Note: the PDK is modified. The flow below ran on ASAP7 with modified .lib files, in which the cells' delays, pin capacitances and power were randomly rescaled. The results are therefore not those of the original ASAP7. The other PDK files (.lef, .gds, wire RC) are unchanged.

<file path="src/rtl/gf_poly_reducer.sv">
// gf_poly_reducer: bit-serial reduction of a 2N-bit carry-less product
// modulo (x^N + poly). One quotient bit is retired per clock, from the top bit down.
//
//   state  | meaning
//   -------+-----------------------------------------------------------
//   IDLE   | waiting for a product/poly pair; in_ready is high
//   REDUCE | clearing rem[N+k] for k = N-1 down to 0, one bit per clock
//   DONE   | result presented with out_valid until the consumer takes it
module gf_poly_reducer #(
  parameter int DATA_WIDTH = 32
) (
  input  logic                    clk,
  input  logic                    rst_n,
  input  logic                    in_valid,
  output logic                    in_ready,
  input  logic [2*DATA_WIDTH-1:0] product,
  input  logic [DATA_WIDTH-1:0]   poly,
  output logic                    out_valid,
  input  logic                    out_ready,
  output logic [DATA_WIDTH-1:0]   result
);

  localparam int N  = DATA_WIDTH;
  localparam int KW = $clog2(N);

  typedef enum logic [1:0] {
    IDLE   = 2'd0,
    REDUCE = 2'd1,
    DONE   = 2'd2
  } state_t;

  state_t          state_q, state_d;
  logic [2*N-1:0]  rem_q, rem_d;
  logic [N-1:0]    poly_q, poly_d;
  logic [KW-1:0]   k_q, k_d;
  logic            out_valid_q, out_valid_d;
  logic [N-1:0]    result_q, result_d;

  logic [N-1:0]    rem_hi;
  logic [2*N-1:0]  modulus;
  logic [2*N-1:0]  step_rem;

  assign rem_hi  = rem_q[2*N-1:N];
  assign modulus = {{(N-1){1'b0}}, 1'b1, poly_q};

  // One division step: cancel coefficient x^(N+k) by xoring in the modulus shifted by k.
  always_comb begin
    step_rem = rem_q;
    if (rem_hi[k_q]) begin
      step_rem = rem_q ^ (modulus << k_q);
    end
  end

  // Next-state and datapath update for the IDLE -> REDUCE -> DONE sequence.
  always_comb begin
    state_d     = state_q;
    rem_d       = rem_q;
    poly_d      = poly_q;
    k_d         = k_q;
    out_valid_d = out_valid_q;
    result_d    = result_q;
    case (state_q)
      IDLE: begin
        if (in_valid) begin
          rem_d   = product;
          poly_d  = poly;
          k_d     = KW'(N - 1);
          state_d = REDUCE;
        end
      end
      REDUCE: begin
        rem_d = step_rem;
        if (k_q == '0) begin
          // Upper half is now zero; the low half is the residue.
          state_d     = DONE;
          out_valid_d = 1'b1;
          result_d    = step_rem[N-1:0];
        end else begin
          k_d = k_q - KW'(1);
        end
      end
      DONE: begin
        // No same-edge hand-off to a new accept: IDLE is always visited.
        if (out_ready) begin
          out_valid_d = 1'b0;
          state_d     = IDLE;
        end
      end
      default: begin
        state_d = IDLE;
      end
    endcase
  end

  // State and datapath registers, cleared asynchronously.
  always_ff @(posedge clk or negedge rst_n) begin
    if (!rst_n) begin
      state_q     <= IDLE;
      rem_q       <= '0;
      poly_q      <= '0;
      k_q         <= '0;
      out_valid_q <= 1'b0;
      result_q    <= '0;
    end else begin
      state_q     <= state_d;
      rem_q       <= rem_d;
      poly_q      <= poly_d;
      k_q         <= k_d;
      out_valid_q <= out_valid_d;
      result_q    <= result_d;
    end
  end

  assign in_ready  = (state_q == IDLE);
  assign out_valid = out_valid_q;
  assign result    = result_q;

endmodule

</file>
<file path="config.mk">
export PLATFORM = asap7
export DESIGN_NAME = gf_poly_reducer
export DESIGN_NICKNAME = d
export VERILOG_FILES = /design/src/rtl/gf_poly_reducer.sv
export SDC_FILE = /design/constraint.sdc
export NUM_CORES = 1
export LEC_CHECK = 0
export ABC_AREA = 0
export BUFFER_PORTS_ARGS = -buffer_cell BUFx2_ASAP7_75t_R
export CAP_MARGIN = 5
export CORE_ASPECT_RATIO = 1.1
export CORE_MARGIN = 1.5
export CORE_UTILIZATION = 55
export CORNER = WC
export CTS_CLUSTER_SIZE = 10
export DETAILED_ROUTE_END_ITERATION = 10
export GPL_TIMING_DRIVEN = 0
export PLACE_DENSITY = 0.88
export SETUP_SLACK_MARGIN = 50.0
export SLEW_MARGIN = 40
export SYNTH_ARGS = -nofsm -noshare
export SYNTH_HDL_FRONTEND = slang
export SYNTH_SLANG_ARGS = --single-unit
export WC_NLDM_LIB_FILES = /design/modified/asap7sc7p5t_AO_RVT_SS_nldm_211120.lib /design/modified/asap7sc7p5t_INVBUF_RVT_SS_nldm_220122.lib /design/modified/asap7sc7p5t_OA_RVT_SS_nldm_211120.lib /design/modified/asap7sc7p5t_SIMPLE_RVT_SS_nldm_211120.lib /design/modified/asap7sc7p5t_SEQ_RVT_SS_nldm_220123.lib
</file>
<file path="constraint.sdc">
# times in ps, capacitances in fF
create_clock -name clk -period 700 [get_ports clk]
set_clock_uncertainty 20 [all_clocks]
set_input_delay 70 -clock clk [delete_from_list [all_inputs] [get_ports clk]]
set_output_delay 70 -clock clk [all_outputs]
set_load 2 [all_outputs]
</file>
<file path="asap7_excerpts/config.mk">
# From asap7/config.mk (excerpt)
# The design's config.mk overrides what is set with ?=.
export DONT_USE_CELLS          = *x1p*_ASAP7* *xp*_ASAP7*
export DONT_USE_CELLS          += SDF* ICG*
export IO_PLACER_H             ?= M4
export IO_PLACER_V             ?= M5
export PLACE_DENSITY ?= 0.60
export MIN_ROUTING_LAYER       ?= M2
export MIN_CLK_ROUTING_LAYER   ?= M4
export MAX_ROUTING_LAYER       ?= M7
</file>
<file path="asap7_excerpts/tech.lef">
# From asap7/lef/asap7_tech_1x_201209.lef (excerpt)
LAYER M2
  TYPE ROUTING ;
  DIRECTION HORIZONTAL ;
  WIDTH 0.018 ;
  PITCH 0.045 0.036 ;
END M2
LAYER M3
  TYPE ROUTING ;
  DIRECTION VERTICAL ;
  PITCH 0.036 ;
  WIDTH 0.018 ;
END M3
LAYER M4
  TYPE ROUTING ;
  DIRECTION HORIZONTAL ;
  PITCH 0.048 ;
  WIDTH 0.024 ;
END M4
LAYER M5
  TYPE ROUTING ;
  DIRECTION VERTICAL ;
  PITCH 0.048 ;
  WIDTH 0.024 ;
END M5
LAYER M6
  TYPE ROUTING ;
  DIRECTION HORIZONTAL ;
  PITCH 0.064 ;
  WIDTH 0.032 ;
END M6
LAYER M7
  TYPE ROUTING ;
  DIRECTION VERTICAL ;
  PITCH 0.064 ;
  WIDTH 0.032 ;
  TYPE ROUTING ;
  DIRECTION VERTICAL ;
END M7
# From asap7/lef/asap7sc7p5t_28_R_1x_220121a.lef (excerpt)
SITE asap7sc7p5t
  CLASS CORE ;
  SIZE 0.054 BY 0.270 ;
END asap7sc7p5t
</file>
<file path="asap7_excerpts/setRC.tcl">
# From asap7/setRC.tcl (excerpt)
# Resistance in kohm and capacitance in fF, per um of wire. Final timing uses extracted values instead.
set_layer_rc -layer M2 -resistance 4.62311E-02 -capacitance 1.84542E-01
set_layer_rc -layer M3 -resistance 3.63251E-02 -capacitance 1.53955E-01
set_layer_rc -layer M4 -resistance 2.03083E-02 -capacitance 1.89434E-01
set_layer_rc -layer M5 -resistance 1.93005E-02 -capacitance 1.71593E-01
set_layer_rc -layer M6 -resistance 1.18619E-02 -capacitance 1.76146E-01
set_layer_rc -layer M7 -resistance 1.25311E-02 -capacitance 1.47030E-01
set_wire_rc -signal -resistance 3.23151E-02 -capacitance 1.73323E-01
set_wire_rc -clock -resistance 5.13971E-02 -capacitance 1.44549E-01
</file>
<file path="asap7_excerpts/modified/cells.lib">
/* modified .lib (not the original values) */
/* Excerpt of the modified library that the flow read. Cells: for some kinds of gate, the type with
   the most instances after synthesis of run 1. Some cells of the worst setup path after synthesis
   of run 1 are included. Some of that path's arcs have their delay table, with only the index
   points near the path's slews and loads. Of an arc's conditions, only those that set its delay on
   the path are kept. Further tables are examples, with their first few index points only. Units and
   nominal conditions, the same in each file, are given once. Everything else is left out. */
/* /design/modified/asap7sc7p5t_AO_RVT_SS_nldm_211120.lib (modified) */
library (asap7sc7p5t_AO_RVT_SS_nldm_211120) {
  delay_model : table_lookup;
  capacitive_load_unit (1,ff);
  leakage_power_unit : "1pW";
  time_unit : "1ps";
  voltage_unit : "1V";
  nom_voltage : 0.63;
  lu_table_template (delay_template_7x7_x1) {
    variable_1 : input_net_transition;
    variable_2 : total_output_net_capacitance;
  }
  cell (AO21x1_ASAP7_75t_R) {
    area : 0.08748;
    leakage_power () {
      value : 1595.57;
    }
    pin (Y) {
      direction : output;
      function : "(A1 * A2) + (B)";
      max_capacitance : 46.08;
    }
    pin (A1) {
      direction : input;
      capacitance : 0.39617;
    }
    pin (A2) {
      direction : input;
      capacitance : 0.406754;
    }
    pin (B) {
      direction : input;
      capacitance : 0.407439;
    }
  }
  cell (AO33x2_ASAP7_75t_R) {
    area : 0.1458;
    pin (Y) {
      direction : output;
      function : "(A1 * A2 * A3) + (B1 * B2 * B3)";
      max_capacitance : 92.16;
      timing () {
        related_pin : "B2";
        timing_sense : positive_unate;
        timing_type : combinational;
        when : "(A1 * A2 * !A3 * B1 * B3)";
        cell_fall (delay_template_7x7_x1) {
          index_1 ("20, 40");
          index_2 ("1.44, 2.88");
          values ( \
            "73.9167, 81.6064", \
            "80.7824, 88.4741" \
          );
        }
      }
    }
    pin (A1) {
      direction : input;
      capacitance : 0.352012;
    }
    pin (A2) {
      direction : input;
      capacitance : 0.304207;
    }
    pin (A3) {
      direction : input;
      capacitance : 0.330157;
    }
    pin (B1) {
      direction : input;
      capacitance : 0.377416;
    }
    pin (B2) {
      direction : input;
      capacitance : 0.332943;
    }
    pin (B3) {
      direction : input;
      capacitance : 0.348912;
    }
  }
}
/* /design/modified/asap7sc7p5t_INVBUF_RVT_SS_nldm_220122.lib (modified) */
library (asap7sc7p5t_INVBUF_RVT_SS_nldm_211120) {
  lu_table_template (delay_template_7x7_x1) {
    variable_1 : input_net_transition;
    variable_2 : total_output_net_capacitance;
  }
  power_lut_template (power_template_7x7_x1) {
    variable_1 : input_transition_time;
    variable_2 : total_output_net_capacitance;
  }
  cell (BUFx2_ASAP7_75t_R) {
    area : 0.0729;
    leakage_power () {
      value : 2508.25;
    }
    pin (Y) {
      direction : output;
      function : "A";
      max_capacitance : 92.16;
      internal_power () {
        related_pin : "A";
        rise_power (power_template_7x7_x1) {
          index_1 ("5, 10");
          index_2 ("1.44, 2.88");
          values ( \
            "0.130087, 0.136012", \
            "0.128289, 0.134016" \
          );
        }
      }
    }
    pin (A) {
      direction : input;
      capacitance : 0.44572;
    }
  }
  cell (BUFx6f_ASAP7_75t_R) {
    area : 0.1458;
    pin (Y) {
      direction : output;
      function : "A";
      max_capacitance : 184.32;
      timing () {
        related_pin : "A";
        timing_sense : positive_unate;
        timing_type : combinational;
        cell_rise (delay_template_7x7_x1) {
          index_1 ("20, 40, 80");
          index_2 ("2.88, 5.76, 11.52");
          values ( \
            "29.482, 33.7265, 41.2564", \
            "36.9276, 41.1451, 48.7835", \
            "47.4184, 51.8557, 59.6025" \
          );
        }
      }
    }
    pin (A) {
      direction : input;
      capacitance : 0.984931;
    }
  }
  cell (INVx1_ASAP7_75t_R) {
    area : 0.04374;
    leakage_power () {
      value : 1237.53;
    }
    pin (Y) {
      direction : output;
      function : "!A";
      max_capacitance : 46.08;
      timing () {
        related_pin : "A";
        timing_sense : negative_unate;
        timing_type : combinational;
        cell_rise (delay_template_7x7_x1) {
          index_1 ("5, 10, 20");
          index_2 ("0.72, 1.44, 2.88");
          values ( \
            "11.2277, 16.5243, 26.9829", \
            "13.2272, 18.5604, 29.0309", \
            "17.1873, 22.6325, 33.1266" \
          );
        }
      }
    }
    pin (A) {
      direction : input;
      capacitance : 0.451437;
    }
  }
}
/* /design/modified/asap7sc7p5t_OA_RVT_SS_nldm_211120.lib (modified) */
library (asap7sc7p5t_OA_RVT_SS_nldm_211120) {
  lu_table_template (delay_template_7x7_x1) {
    variable_1 : input_net_transition;
    variable_2 : total_output_net_capacitance;
  }
  power_lut_template (power_template_7x7_x1) {
    variable_1 : input_transition_time;
    variable_2 : total_output_net_capacitance;
  }
  cell (OA211x2_ASAP7_75t_R) {
    area : 0.11664;
    leakage_power () {
      value : 4175.18;
    }
    pin (Y) {
      direction : output;
      function : "(A1 * B * C) + (A2 * B * C)";
      max_capacitance : 92.16;
      timing () {
        related_pin : "B";
        timing_sense : positive_unate;
        timing_type : combinational;
        when : "(A1 * A2 * C)";
        cell_fall (delay_template_7x7_x1) {
          index_1 ("20, 40");
          index_2 ("1.44, 2.88");
          values ( \
            "74.2672, 82.2945", \
            "83.3287, 91.3506" \
          );
        }
      }
      internal_power () {
        related_pin : "C";
        when : "(!A1 * A2 * B)";
        rise_power (power_template_7x7_x1) {
          index_1 ("5, 10");
          index_2 ("1.44, 2.88, 5.76");
          values ( \
            "0.108153, 0.110987, 0.115017", \
            "0.107644, 0.110487, 0.114554" \
          );
        }
      }
    }
    pin (A1) {
      direction : input;
      capacitance : 0.470619;
    }
    pin (A2) {
      direction : input;
      capacitance : 0.500659;
    }
    pin (B) {
      direction : input;
      capacitance : 0.37954;
    }
    pin (C) {
      direction : input;
      capacitance : 0.390162;
    }
  }
}
/* /design/modified/asap7sc7p5t_SIMPLE_RVT_SS_nldm_211120.lib (modified) */
library (asap7sc7p5t_SIMPLE_RVT_SS_nldm_211120) {
  lu_table_template (delay_template_7x7_x1) {
    variable_1 : input_net_transition;
    variable_2 : total_output_net_capacitance;
  }
  cell (AND2x2_ASAP7_75t_R) {
    area : 0.08748;
    leakage_power () {
      value : 2213.29;
    }
    pin (Y) {
      direction : output;
      function : "(A * B)";
      max_capacitance : 92.16;
      timing () {
        related_pin : "A";
        timing_sense : positive_unate;
        timing_type : combinational;
        cell_rise (delay_template_7x7_x1) {
          index_1 ("5, 10, 20");
          index_2 ("1.44, 2.88, 5.76");
          values ( \
            "38.2477, 45.9167, 59.4243", \
            "40.1751, 47.8404, 61.3574", \
            "43.7158, 51.3572, 64.8701" \
          );
        }
      }
    }
    pin (A) {
      direction : input;
      capacitance : 0.326672;
    }
    pin (B) {
      direction : input;
      capacitance : 0.357983;
    }
  }
  cell (NAND2x1_ASAP7_75t_R) {
    area : 0.08748;
    leakage_power () {
      value : 1254.48;
    }
    pin (Y) {
      direction : output;
      function : "(!A) + (!B)";
      max_capacitance : 46.08;
    }
    pin (A) {
      direction : input;
      capacitance : 0.961895;
    }
    pin (B) {
      direction : input;
      capacitance : 0.961422;
    }
  }
  cell (NAND3x1_ASAP7_75t_R) {
    area : 0.16038;
    pin (Y) {
      direction : output;
      function : "(!A) + (!B) + (!C)";
      max_capacitance : 46.08;
      timing () {
        related_pin : "A";
        timing_sense : negative_unate;
        timing_type : combinational;
        cell_rise (delay_template_7x7_x1) {
          index_1 ("10, 20, 40");
          index_2 ("0.72, 1.44, 2.88, 5.76");
          values ( \
            "21.7349, 28.6407, 42.0526, 67.5994", \
            "26.5025, 33.2647, 46.5727, 72.4226", \
            "34.8943, 42.9838, 56.3006, 82.5654" \
          );
        }
      }
    }
    pin (A) {
      direction : input;
      capacitance : 1.25351;
    }
    pin (B) {
      direction : input;
      capacitance : 1.21795;
    }
    pin (C) {
      direction : input;
      capacitance : 1.16405;
    }
  }
  cell (NOR2x1_ASAP7_75t_R) {
    area : 0.08748;
    leakage_power () {
      value : 1785.34;
    }
    pin (Y) {
      direction : output;
      function : "(!A * !B)";
      max_capacitance : 46.08;
      timing () {
        related_pin : "A";
        timing_sense : negative_unate;
        timing_type : combinational;
        cell_rise (delay_template_7x7_x1) {
          index_1 ("5, 10, 20");
          index_2 ("0.72, 1.44");
          values ( \
            "19.3831, 25.8468", \
            "21.6518, 28.1633", \
            "25.5791, 32.1393" \
          );
        }
      }
    }
    pin (A) {
      direction : input;
      capacitance : 0.714556;
    }
    pin (B) {
      direction : input;
      capacitance : 0.726297;
    }
  }
  cell (OR3x1_ASAP7_75t_R) {
    area : 0.08748;
    leakage_power () {
      value : 1682.44;
    }
    pin (Y) {
      direction : output;
      function : "(A) + (B) + (C)";
      max_capacitance : 46.08;
      timing () {
        related_pin : "C";
        timing_sense : positive_unate;
        timing_type : combinational;
        cell_fall (delay_template_7x7_x1) {
          index_1 ("20, 40");
          index_2 ("0.72, 1.44");
          values ( \
            "81.9329, 91.7051", \
            "88.4319, 98.1923" \
          );
        }
      }
    }
    pin (A) {
      direction : input;
      capacitance : 0.411884;
    }
    pin (B) {
      direction : input;
      capacitance : 0.383177;
    }
    pin (C) {
      direction : input;
      capacitance : 0.383568;
    }
  }
  cell (TIEHIx1_ASAP7_75t_R) {
    area : 0.04374;
    leakage_power () {
      value : 1.09466;
    }
    pin (H) {
      direction : output;
      function : "1";
    }
  }
  cell (XNOR2x2_ASAP7_75t_R) {
    area : 0.16038;
    leakage_power () {
      value : 3509.56;
    }
    pin (Y) {
      direction : output;
      function : "(A * B) + (!A * !B)";
      max_capacitance : 92.16;
      timing () {
        related_pin : "A";
        timing_sense : positive_unate;
        timing_type : combinational;
        when : "B";
        cell_rise (delay_template_7x7_x1) {
          index_1 ("5, 10, 20");
          index_2 ("1.44, 2.88, 5.76");
          values ( \
            "42.5382, 50.3886, 63.9528", \
            "44.3036, 52.1568, 65.7223", \
            "47.7829, 55.6218, 69.1915" \
          );
        }
      }
    }
    pin (A) {
      direction : input;
      capacitance : 0.830016;
    }
    pin (B) {
      direction : input;
      capacitance : 0.790088;
    }
  }
}
/* /design/modified/asap7sc7p5t_SEQ_RVT_SS_nldm_220123.lib (modified) */
library (asap7sc7p5t_SEQ_RVT_SS_nldm_220123) {
  lu_table_template (delay_template_7x7) {
    variable_1 : input_net_transition;
    variable_2 : total_output_net_capacitance;
  }
  power_lut_template (passive_power_template_7x1) {
    variable_1 : input_transition_time;
  }
  cell (DFFASRHQNx1_ASAP7_75t_R) {
    area : 0.37908;
    leakage_power () {
      value : 5205.71;
    }
    pin (QN) {
      direction : output;
      function : "IQN";
      max_capacitance : 46.08;
      timing () {
        related_pin : "CLK";
        timing_sense : non_unate;
        timing_type : rising_edge;
        cell_rise (delay_template_7x7) {
          index_1 ("5, 10");
          index_2 ("1.44, 2.88, 5.76");
          values ( \
            "93.5669, 108.667, 133.66", \
            "95.6464, 110.742, 135.734" \
          );
        }
      }
    }
    pin (CLK) {
      direction : input;
      capacitance : 0.420963;
      internal_power () {
        when : "(!D * !RESETN * !SETN * !QN)";
        rise_power (passive_power_template_7x1) {
          index_1 ("5, 10");
          values ( \
            "0.186796, 0.185412" \
          );
        }
      }
    }
    pin (D) {
      direction : input;
      capacitance : 0.511977;
    }
    pin (RESETN) {
      direction : input;
      capacitance : 0.682904;
    }
    pin (SETN) {
      direction : input;
      capacitance : 0.995618;
    }
    ff (IQN,IQNN) {
      clear : "!SETN";
      clocked_on : "CLK";
      next_state : "!D";
      preset : "!RESETN";
    }
  }
}
</file>
# results with the modified .lib
* Word level (Yosys, flattened, before mapping)
Cells that the tools add are included.
** Cells by class
- Equality and inequality tests :: 7
- Shift operators :: 1
- $lt $le $gt $ge :: 1
- Muxes and demuxes :: 15
- Bitwise gates (word level) :: 1
- $add $sub $neg :: 1
- Reduce and logical (&&, ||, !) cells :: 11
** Operator list (count)
- $mux 64 :: 2
- $pmux 64 s2 :: 1
- $shl 33x5->64 :: 1
- $xor 64x64->64 :: 1
- $reduce_and 3->1 :: 4
- $mux 5 :: 2
- $ne 2x2->1 const B :: 5
- $pmux 5 s2 :: 1
- $lt 5x6->1 const B :: 1
- $mux 2 :: 3
- $pmux 2 s3 :: 1
- $reduce_and 2->1 :: 3
- $bmux 1 s5 :: 1
- $logic_not 5->1 :: 1
- $sub 5x1->5 const B :: 1
- $reduce_bool 2->1 :: 2
- $mux 1 :: 3
- $eq 2x1->1 const B :: 1
- $eq 2x2->1 const B :: 1
- $logic_not 2->1 :: 1
- $pmux 1 s2 :: 1
** Word-level totals
- Bits in registers :: 136
- Word-level logic and storage cells :: 44
- Output and inout bits :: 34

* Longest topological paths before layout
Gate-level depths: netlist of run 1.
- Depth after elaboration :: 4
- Mapped depth :: 13
- Depth with buffers taken out :: 7

* Worst setup path before layout of run 1
No wires, ideal clock.
- Path kind :: reg2reg
- Start :: register k_q[1]
- End :: register rem_q[3]
- Slack :: -68.0 ps
- Library setup time :: 37.7 ps
- Clock period less this slack :: 768.0 ps
- Buffers on the path :: 5
- Required time :: 642.3 ps
- Arrival time :: 710.3 ps
- Cell stages (with the launch flop) :: 13
- Path through :: DFFASRHQNx1 -> BUFx12f -> BUFx6f -> NAND2x1 -> OA211x2 -> OR3x1 -> AO33x2 -> BUFx3 -> BUFx3 -> NAND3x1 -> OA21x2 -> AO221x1 -> BUFx2
** Between the ends
- Cells in the longest elaborated chain, start to end :: 4
- Elaborated cells between the ends (all ways) :: 6
- Classes of those cells :: shift (1); mux (4); bitwise (1)
** RTL lines
- start: declaration :: line 35 : logic [KW-1:0] k_q, k_d;
- start signal: assignment :: line 108 : k_q <= k_d;
- $shl 33x5->64 / $bmux 1 s5 (equally long branches) :: line 50, 49
- $xor 64x64->64 / $mux 1 (equally long branches) :: line 50, 49
- $mux 64 (*) :: line 49 : if (rem_hi[k_q]) begin
- $pmux 64 s2 (*) :: line 62 : case (state_q)
- end signal: assignment :: line 106 : rem_q <= rem_d;
- end: declaration :: line 33 : logic [2*N-1:0] rem_q, rem_d;
Mark *: on every way between the ends. The rest lies on a longest branch, timed or not. The select of a mux whose other input is x is not followed.
A chain may end at the register's enable or synchronous reset.

* Worst setup path in the final report of run 1
- Start :: register k_q[1]
- End :: register rem_q[63]
** Between the ends
- Cells in the longest elaborated chain, start to end :: 4
- Elaborated cells between the ends (all ways) :: 8
- Classes of those cells :: eq/ne (1); shift (1); mux (4); bitwise (1); reduce/logical (1)
** RTL lines (line)
- $shl 33x5->64 / $bmux 1 s5 (equally long branches) :: 50, 49
- $xor 64x64->64 / $mux 1 (equally long branches) :: 50, 49
- $mux 64 / $ne 2x2->1 (equally long branches)
- $pmux 64 s2 / $reduce_and 3->1 (equally long branches)
Parallel ways exist; a longest one is shown, timed or not. The select of a mux whose other input is x is not followed.

* Use of the excerpt's cells after synthesis of run 1
** Cells by type
- BUFx2 :: count 167, area 12.174 µm²
- DFFASRHQNx1 :: count 136, area 51.555 µm²
- INVx1 :: count 131, area 5.730 µm²
- AND2x2 :: count 92, area 8.048 µm²
- AO21x1 :: count 92, area 8.048 µm²
- NAND2x1 :: count 90, area 7.873 µm²
- OA211x2 :: count 82, area 9.564 µm²
- OR3x1 :: count 67, area 5.861 µm²
- XNOR2x2 :: count 34, area 5.453 µm²
- NOR2x1 :: count 31, area 2.712 µm²
- NAND3x1 :: count 10, area 1.604 µm²
- AO33x2 :: count 7, area 1.021 µm²
- BUFx6f :: count 1, area 0.146 µm²
- TIEHIx1 :: count 1, area 0.044 µm²
- types not in the excerpt (28) :: count 404, area 49.149 µm²
- total :: count 1345, area 168.982 µm²

* Slew, load and delay along the worst setup path after synthesis of run 1
No wires, ideal clock.
** Launch
- Path kind :: reg2reg
- Launch clock arrival :: 0.0 ps
** Arcs
- DFFASRHQNx1 :: arc CLK->QN, edge in and out rise->rise, input slew 0.0 ps, load 1.91 fF, cell delay 96.5 ps, arrival at the output 96.5 ps
- BUFx12f :: arc A->Y, edge in and out rise->rise, input slew 54.2 ps, load 8.54 fF, cell delay 43.1 ps, arrival at the output 139.6 ps
- BUFx6f :: arc A->Y, edge in and out rise->rise, input slew 21.2 ps, load 9.62 fF, cell delay 39.2 ps, arrival at the output 178.8 ps
- NAND2x1 :: arc A->Y, edge in and out rise->fall, input slew 32.7 ps, load 0.37 fF, cell delay 20.7 ps, arrival at the output 199.5 ps
- OA211x2 :: arc B->Y, edge in and out fall->fall, input slew 27.4 ps, load 1.26 fF, cell delay 76.6 ps, arrival at the output 276.1 ps
- OR3x1 :: arc C->Y, edge in and out fall->fall, input slew 30.4 ps, load 1.06 fF, cell delay 89.9 ps, arrival at the output 366.1 ps
- AO33x2 :: arc B2->Y, edge in and out fall->fall, input slew 39.7 ps, load 0.52 fF, cell delay 75.7 ps, arrival at the output 441.8 ps
- BUFx3 :: arc A->Y, edge in and out fall->fall, input slew 23.4 ps, load 4.96 fF, cell delay 43.8 ps, arrival at the output 485.6 ps
- BUFx3 :: arc A->Y, edge in and out fall->fall, input slew 27.1 ps, load 6.33 fF, cell delay 48.1 ps, arrival at the output 533.7 ps
- NAND3x1 :: arc A->Y, edge in and out fall->rise, input slew 32.1 ps, load 2.32 fF, cell delay 47.2 ps, arrival at the output 581.0 ps
- OA21x2 :: arc A2->Y, edge in and out rise->rise, input slew 76.8 ps, load 0.35 fF, cell delay 58.5 ps, arrival at the output 639.4 ps
- AO221x1 :: arc B2->Y, edge in and out rise->rise, input slew 17.9 ps, load 0.45 fF, cell delay 40.1 ps, arrival at the output 679.6 ps
- BUFx2 :: arc A->Y, edge in and out rise->rise, input slew 22.0 ps, load 0.51 fF, cell delay 30.7 ps, arrival at the output 710.3 ps
** At the end point
- Arrival time :: 710.3 ps
- Required time :: 642.3 ps
- Slack :: -68.0 ps

# results with the modified .lib
==> results of run 1 <==
[how the worst max path moves through the flow]
stage | endpoint | slack, ps | depth (start not counted) | start
after floorplan | result[31]$_DFFE_PN0P_ | -60 | 10 | k_q[1]$_DFFE_PN0P_
after global placement | result[31]$_DFFE_PN0P_ | -118 | 10 | k_q[1]$_DFFE_PN0P_
after detailed placement | result[31]$_DFFE_PN0P_ | -133 | 10 | k_q[1]$_DFFE_PN0P_
after CTS | rem_q[32]$_DFFE_PN0P_ | -95 | 12 | k_q[1]$_DFFE_PN0P_
after global routing | rem_q[32]$_DFFE_PN0P_ | -125 | 12 | k_q[1]$_DFFE_PN0P_
final | rem_q[63]$_DFFE_PN0P_ | -119 | 12 | k_q[1]$_DFFE_PN0P_
[logic make-up (layout without fill, tap and decap cells)]
kind of cell,count (synthesis),after routing
buf+inv,318,623
xor+xnor,42,42
other cells,1,136
flops,136,136
simple gates,405,405
compound gates,443,444
[registers in the layout, indices dropped and copies added, names as in the netlist]
| signal | count |
|---|---|
| k_q | 5 |
| out_valid | 1 |
| poly_q | 32 |
| rem_q | 64 |
| result | 32 |
| state_q | 2 |
[timing repair]
item | 4_1_cts | 5_1_grt
pin swaps | 74 | 69
resized for setup | 53 | 22
endpoints found under the hold margin | 185 | 6
hold buffers | 60 | 6
setup buffers | 48 | 16
setup endpoints to repair | 100 | 99
gates cloned | 8 | 1
[through the flow]
stage	setup slack (ps)	TNS, ps
after floorplan	-59.55	-2443
after global placement	-118.5	-7732
after detailed placement	-132.5	-8464
after CTS	-94.71	-6358
after global routing	-125.3	-9143
final	-119.3	-8224
[where the power goes]
part | internal [mW] | leakage [nW] | switching (mW)
sequential | 0.270 | 406 | 0.0702
combinational | 0.747 | 2650 | 0.751
clock | 0.0807 | 135 | 0.0805
[area by class of cell]
| type | count | area share |
|---|---|---|
| clock buffers | 17 | 0.01591 |
| well taps | 134 | 0.01846 |
| multi-input cells | 891 | 0.4675 |
| repair buffers | 274 | 0.1077 |
| tie cells | 136 | 0.02810 |
| inverters | 132 | 0.02755 |
| flip-flops and latches | 136 | 0.2435 |
| plain buffers | 186 | 0.08265 |
| clock inverters | 14 | 0.008678 |
[layer usage]
metal	wire length, µm	vias up	global-route usage	part of all wire
M3	2506	2009	0.2948	0.48
M5	368	30	0.05509	0.070
M7	8	-	0.001068	0.0015
M4	924	356	0.04951	0.18
M6	16	6	0.0007412	0.0030
M2	1421	8242	0.3043	0.27
M1	-	5448	-	-
[cell usage in the layout, fill, tap and decap left out, types with 35 or more instances in the layout]
cell and n:
BUFx2 307, OR3x1 67, NAND2x1 75, AO21x1 91, DFFASRHQNx1 136, BUFx3 113
OA21x2 72, AO32x1 35, AND3x1 49, AND2x2 86, OA211x2 82, INVx1 129
TIEHIx1 136
[worst max-delay path, delay by kind of cell, from the launching register on]
kind | cells | cell delay [ps]
AOI/OAI and AO/OA | 5 | 342
buffers and inverters | 5 | 217
and+or+nand+nor | 2 | 124
DFF | 1 | 101
==> reports/metrics.cfg, run 1 <==
[synthesis]
synth_compound_area_frac = 0.3107
ys_types = 42
synth-seq-cells = 136
yosys.area.top_type = DFFASRHQNx1
synth_comb_area_leader = compound AO/OA/AOI/OAI gates
synthSimpleGateAreaFrac = 0.2217
yosysMostFrequentCell = BUFx2
netlist_area_um2 = 169.0
synthTopCellsByCount = BUFx2, DFFASRHQNx1, INVx1
synth_top_cell_area_share = 0.3051
yosys_warnings = 1
synthXorXnorAreaFrac = 0.04029
postSynthAreaPerCell_um2 = 0.1256
synthAdderAreaFrac = 0
synth_seq_area_share = 0.3051
syn_inst = 1345
ys.flop_type = DFFASRHQNx1
synth_area_leaders = DFFASRHQNx1, BUFx2, OA211x2, AND2x2, AO21x1
synthArstFlopShare = 1.000

[worst_setup_path]
critPathCaptureType = register
slowest_stage = DFFASRHQNx1
r2r_slack_ps = -119
crit_chain = BUFx12, BUFx4f, NAND2x1, OA211x2, OR3x1, AO33x2, BUFx6f, OA21x2, BUFx6f, AO21x1, AO32x1, BUFx3
r2r_start = k_q[1]$_DFFE_PN0P_
path_common_cell = BUFx6f
path_max_fanout = 8
path_class = reg2reg
critical_path.startpoint_type = register
cpPeakStageDelay_ps = 101
arrival_ps = 932
worst_ep_required_time_ps = 812
r2r_end = rem_q[63]$_DFFE_PN0P_
r2r_cells = 12

[worst_hold_path]
min-delay-start = product[27]
min_to = rem_q[27]$_DFFE_PN0P_
holdPathStages = 5
hold_path_class = in2reg

[power]
powerDensity_nw_per_um2 = 9461
total_power_mw = 2.003
max-vdd-ir-drop_v = 0.004870
leakage_nw = 3187

[clock_tree]
cts-htree-levels = 4
clock-root-buffer = BUFx4
clockBufferDepth = 2
path_clk_slew_ps = 27
clock_sinks = 136
clock_latency_ps = 143
numCtsBuffers = 17
cts_tree = built

[finish]
final_util = 0.7013
antenna_cells = 0
drive_gt1_frac = 0.4888
area.growth.synth_to_final_pct = 25.27
final_area_um2 = 211.7
fill_cells = 1379
nets = 1874
seq_area_um2 = 51.55
multiInputGateArea_um2 = 98.95
final_cells = 1920

[global_routing]
grt_pass1_vias = 14110
grt_pass1_wl_mm = 7.678
grt_max_degree = 40
grt_usage = 0.1442
grt-ovfl-total = 0

[sta]
setup_viol = 97
slew_headroom = 0.4792
rsz0062_at_grt = yes
hold_violations = 0
worst_pin_slew_ps = 166.7
slew_viol_final = 0
worst_slack_ps = -119.3
worst_hold_slack_ps = 2.866
post-route-period-util = 1.170
layout_min_cycle_time_ps = 819.3
fmax_ghz = 1.221

[run_status]
status = complete, but fails checks
violations = negative setup slack

[placed_design]
place_hpwl_mm = 3.871
gp_congestion = 0.6690
io_buffer_count = 133
dpl.cell_count = 1750
place_area_um2 = 192.4

[routing]
ant_nets = 0
routed_wl_mm = 5.246
vias_per_cell = 8.381
drtIter0Drc = 629
wl_per_cell_um = 2.732
route.detailed.drc = 0
vias = 16090
first_pass_iters = 4

[die]
start_util = 0.5598
core-area_um2 = 301.9
fp.dieH_um = 21.38
fp.dieArea_um2 = 421.5
num_io_pins = 134
die_w_um = 19.71
std_cell_rows = 67

[run]
drv_cap = 0

No activity file was read; power rests on OpenSTA's default activity.
==> run 2: changes to the inputs <==
REMOVE_ABC_BUFFERS = 1   (was default)
# results with the modified .lib
==> run 2 against run 1 <==
Non-clock buffer count is 35 higher. Power is 2.5% higher. Clock power hardly changed. Count of clock-buffer cells in the layout is 1 higher. Worst hold slack worse by 1.6 ps. Cell area is 4.5% higher. Register-to-register slack worse by 240 ps. Sequential power is 1% higher. Critical endpoint is now rem_q[55]$_DFFE_PN0P_. The run still ends with negative setup slack unresolved. First-iteration DRC count is 4.6% higher. Routed wire length is 12% higher. Global-route usage is 0.26 points lower. Die area stayed put.
==> reports/metrics.cfg, run 2 (same netlist as run 1, synthesis figures left out) <==
[run_status]
violations = negative setup slack
status = complete, but fails checks

[clock_tree]
clockBufferDepth = 2
numCtsBuffers = 17
cts_tree = built
clock_latency_ps = 143
clock_sinks = 136
cts-htree-levels = 4
path_clk_slew_ps = 29
clock-root-buffer = BUFx4

[global_routing]
grt_max_degree = 42
grt-ovfl-total = 0
grt_pass1_wl_mm = 7.721
grt_pass1_vias = 14560
grt_usage = 0.1417
gr-max-usage-layer = M2
use_m4 = 0.03905
grt_use_m2 = 0.2968
grt_use_m3 = 0.2952

[worst_hold_path]
holdPathStages = 5
hold_path_class = in2reg
min_to = rem_q[25]$_DFFE_PN0P_
min-delay-start = product[25]

[sta]
slew_headroom = 0.4908
worst_hold_slack_ps = 1.223
hold_violations = 0
fmax_ghz = 0.9421
setup_viol = 96
worst_pin_slew_ps = 162.9
post-route-period-util = 1.516
slew_viol_final = 0
worst_slack_ps = -361.5
layout_min_cycle_time_ps = 1062
rsz0062_at_grt = yes

[power]
total_power_mw = 2.053
leakage_nw = 3519
max-vdd-ir-drop_v = 0.005350
powerDensity_nw_per_um2 = 9277

[finish]
layout_commonest_cell = BUFx2
antenna_cells = 0
area.growth.synth_to_final_pct = 30.93
nets = 1912
largest_reg_flops = 64
final_area_um2 = 221.3
layout_common_cells = BUFx2, BUFx3, DFFASRHQNx1, TIEHIx1, INVx1
largest-register = rem_q
final_util = 0.7330
drive_gt1_frac = 0.5041

[placed_design]
gp_congestion = 0.5893
place_area_um2 = 186.3
place_hpwl_mm = 3.323
post-place-ws_ps = -607.9
io_buffer_count = 133

[worst_setup_path]
critPathCaptureType = register
r2r_end = rem_q[55]$_DFFE_PN0P_
worst_ep_required_time_ps = 783
r2r_cells = 22
critical_path.startpoint_type = register
path_class = reg2reg
arrival_ps = 1145
r2r_start = k_q[1]$_DFFE_PN0P_
path_max_fanout = 7
r2r_slack_ps = -362

[routing]
vias = 17370
first_pass_iters = 5
drtIter0Drc = 658
routed_wl_mm = 5.896
wl_per_cell_um = 3.010
vias_per_cell = 8.869
ant_nets = 0
route.detailed.drc = 0

[die]
std_cell_rows = 67
die_w_um = 19.71
core-area_um2 = 301.9
fp.dieH_um = 21.38
num_io_pins = 134
fp.dieArea_um2 = 421.5
start_util = 0.5598

[run]
drv_cap = 0

[run 2: cell count changes in the layout (fill, tap and decap cells not counted), moves of 3 or more]
cell	previous run	this run
AO33x2	7	10
BUFx6f	13	42
INVx4	3	6
BUFx3	113	151
BUFx2	307	259
INVx1	129	126
NAND2x1	75	72
NAND2x2	16	19
BUFx12f	15	33
BUFx4f	7	4
[run 2: area by class of cell]
class | instances | area (µm²)
multi-input cells | 894 | 99.74
fillers | 1074 | 80.60
flip-flops and latches | 136 | 51.55
repair buffers | 495 | 48.84
inverters | 132 | 5.992
tie cells | 136 | 5.949
well taps | 134 | 3.907
clock buffers | 18 | 3.441
clock inverters | 14 | 1.823
[run 2: per-layer routing]
metal	share of wire	routed length, µm
M7	0.0020	12
M6	0.0032	19
M5	0.086	508
M4	0.18	1068
M3	0.48	2829
M2	0.25	1457
[run 2: how the worst max path moves through the flow]
stage | startpoint | endpoint | slack, ps | depth (start not counted)
5_1_grt | k_q[1]$_DFFE_PN0P_ | result[30]$_DFFE_PN0P_ | -358 | 20
2_1_floorplan | k_q[1]$_DFFE_PN0P_ | rem_q[48]$_DFFE_PN0P_ | -888 | 6
4_1_cts | k_q[1]$_DFFE_PN0P_ | rem_q[59]$_DFFE_PN0P_ | -307 | 21
6_report | k_q[1]$_DFFE_PN0P_ | rem_q[55]$_DFFE_PN0P_ | -362 | 22
3_5_place_dp | k_q[1]$_DFFE_PN0P_ | rem_q[59]$_DFFE_PN0P_ | -608 | 22
3_3_place_gp | k_q[1]$_DFFE_PN0P_ | rem_q[55]$_DFFE_PN0P_ | -1121 | 6
[run 2: power breakdown]
| group | total [mW] | switching [mW] | internal, mW |
|---|---|---|---|
| Clock | 0.163 | 0.0811 | 0.0817 |
| Sequential | 0.346 | 0.0762 | 0.270 |
| Combinational | 1.54 | 0.791 | 0.749 |
| Total | 2.05 | 0.948 | 1.10 |
[run 2: critical path, stage by stage (launching register included)]
cell and delay (ps):
DFFASRHQNx1 114, BUFx3 48, BUFx6f 31, BUFx6f 29, BUFx12f 28, BUFx12f 27, BUFx12f 27, BUFx12f 27
BUFx12f 27, BUFx12f 28, BUFx12f 28, BUFx12f 28, BUFx12f 29, BUFx12f 29, NAND2x1 22, OA211x2 70
OR3x1 60, AO33x2 88, OA21x2 72, BUFx6f 44, BUFx6f 33, AND4x1 60, AO221x1 43
[run 2: repair_timing]
action,4_1_cts,5_1_grt
setup endpoints to repair,108,108
gates resized for setup,121,60
cloned,5,2
hold buffers,125,2
endpoints found under the hold margin,146,2
pin swaps,86,93
setup buffers,76,38
[run 2: per-stage QoR]
step,std cells,TNS [ps]
4_1_cts,1917,-20147
5_1_grt,1959,-25214
2_1_floorplan,1294,-88354
3_5_place_dp,1679,-37419
3_3_place_gp,1561,-120469
6_report,1959,-25167
==> run 3: changes to the inputs <==
ABC_AREA = 1   (was 0)
HOLD_SLACK_MARGIN = 15.0   (was default)
PLACE_DENSITY = 0.87   (was 0.88)
SKIP_CTS_REPAIR_TIMING = 1   (was default)
# results with the modified .lib
==> run 3 against run 2 <==
The run still ends with negative setup slack unresolved. Combinational power is 38% higher. Via count grew 15%. Synthesized area up 21%. Cell area is 28% higher. Synthesized cell count rose by 29%. Global-route usage is 2.3 points lower. Core utilization is 4.0 points higher. Highest routed layer is now M6. Maximum frequency down 1.9%.
==> reports/metrics.cfg, run 3 <==
[power]
powerDensity_nw_per_um2 = 9354
max-vdd-ir-drop_v = 0.003319
leakage_nw = 4554

[sta]
fin_setup_tns_ps = -30109
rsz0062_at_grt = yes
layout_min_cycle_time_ps = 1082
slew_headroom = 0.5571
fmax_ghz = 0.9244
hold_violations = 0
worst_pin_slew_ps = 141.7
worst_slack_ps = -381.8
post-route-period-util = 1.545
slew_viol_final = 0
setup_viol = 104

[placed_design]
place_hpwl_mm = 4.039
dpl.cell_count = 2162
gp_congestion = 0.6022
io_buffer_count = 133
post-place-ws_ps = -672.4

[synthesis]
synth-seq-cells = 136
yosysMostFrequentCell = AOI21x1
synth_area_leaders = DFFASRHQNx1, AOI21x1, OAI21x1, NOR2x1, INVx1
synth_top_cell_area_share = 0.2525
postSynthAreaPerCell_um2 = 0.1178
ys.flop_type = DFFASRHQNx1
netlist_area_um2 = 204.2
synthTopCellsByCount = AOI21x1, INVx1, OAI21x1
yosys.area.top_type = DFFASRHQNx1
synthArstFlopShare = 1.000
ys_types = 32
yosys_warnings = 1
synth_seq_area_share = 0.2525
syn_inst = 1733

[routing]
vias = 19910
wl_m4_um = 861
wl_m3_mm = 3.608
wl_per_cell_um = 2.544
drtIter0Drc = 378
drt-m2-wl_mm = 1.825
ant_nets = 0
first_pass_iters = 4
route.detailed.drc = 0
vias_per_cell = 7.554
routed_wl_mm = 6.703

[run_status]
violations = negative setup slack
status = complete, but fails checks

[die]
num_io_pins = 134
std_cell_rows = 74
fp.dieArea_um2 = 496.0
die_w_um = 21.37
fp.dieH_um = 23.21
core-area_um2 = 365.8
start_util = 0.5583

[finish]
largest_reg_flops = 64
multiInputGateArea_um2 = 130.2
final_cells = 2635
nets = 2575
antenna_cells = 0
fill_cells = 1224
layout_common_cells = BUFx2, AOI21x1, INVx1
drive_gt1_frac = 0.3671
seq_area_um2 = 51.55
largest-register = rem_q
final_util = 0.7735
area.growth.synth_to_final_pct = 38.54
layout_commonest_cell = BUFx2

[clock_tree]
cts-htree-levels = 4
clock-root-buffer = BUFx4
clock_latency_ps = 150
clockBufferDepth = 2
cts_tree = built
clock_sinks = 136
path_clk_slew_ps = 30
numCtsBuffers = 17

[worst_hold_path]
min_to = rem_q[0]$_DFFE_PN0P_
hold_path_class = in2reg
holdPathStages = 4
min-delay-start = product[0]

[worst_setup_path]
critical-path-top-delay-family = buffers and inverters
r2r_cells = 28
path_buf_inv = 19
critical_path.startpoint_type = register
arrival_ps = 1165
cpPeakStageDelay_ps = 122
r2r_end = rem_q[57]$_DFFE_PN0P_
slowest_stage = DFFASRHQNx1
cp_num_cells = 28
path_max_fanout = 8
worst_ep_required_time_ps = 783
path_common_cell = BUFx12f
r2r_start = k_q[2]$_DFFE_PN0P_
critPathCaptureType = register
r2r_slack_ps = -382
path_class = reg2reg

[run]
drv_cap = 0

[global_routing]
grt_max_degree = 41
grt-ovfl-total = 0
grt_usage = 0.1186
grt_pass1_wl_mm = 7.657
grt_pass1_vias = 15020

run 3: metal layers:
metal,global-route usage,part of all wire
M3,0.2572,0.54
M6,0,0.00015
M7,0,0
M4,0.02722,0.13
M2,0.2593,0.27
M5,0.03039,0.060
run 3: area by class of cell:
cell class,instances,area share
multi-input combinational,1169,0.4601
timing repair buffer,746,0.2606
sequential,136,0.1822
inverter,268,0.04458
tie,136,0.02103
tap,148,0.01526
clock buffer,21,0.01294
clock inverter,10,0.002886
timing repair inverter,1,0.0003092
run 3: worst max path at each step:
stage	start	slack [ps]	endpoint
5_1_grt	k_q[2]$_DFFE_PN0P_	-397	rem_q[57]$_DFFE_PN0P_
3_3_place_gp	k_q[4]$_DFFE_PN0P_	-3340	rem_q[52]$_DFFE_PN0P_
4_1_cts	k_q[2]$_DFFE_PN0P_	-685	rem_q[40]$_DFFE_PN0P_
2_1_floorplan	k_q[4]$_DFFE_PN0P_	-2470	rem_q[52]$_DFFE_PN0P_
6_report	k_q[2]$_DFFE_PN0P_	-382	rem_q[57]$_DFFE_PN0P_
3_5_place_dp	k_q[2]$_DFFE_PN0P_	-672	rem_q[40]$_DFFE_PN0P_
run 3: kinds of logic after synthesis:
group,Yosys count,share of synthesized area
xor gates and xnor gates,13,0.01021
DFF,136,0.2525
AOI/OAI and AO/OA,725,0.4179
other,1,0.0002142
buffers and inverters,427,0.1209
and+or+nand+nor,431,0.1984
run 3: stage by stage:
stage	area (µm²)	hold slack, ps	total power [mW]
after floorplan	197.3	18.36	1.688
after global placement	211.3	72.27	1.772
after detailed placement	232.6	62.26	1.968
after CTS	237.1	-93.62	2.125
after global routing	282.9	8.190	2.714
final	282.9	17.39	2.646
run 3: worst reg2reg max path: cells and delay by family, from the launching register on:
kind | cells | stage delay, ps
flops | 1 | 122
compound gates | 3 | 80
simple gates | 6 | 206
buf+inv | 19 | 609
run 3: power by group:
part           switching [mW]  internal [mW]  total, mW
Sequential             0.0853          0.280      0.366
Combinational            1.22          0.894       2.12
Clock                  0.0777         0.0826      0.160
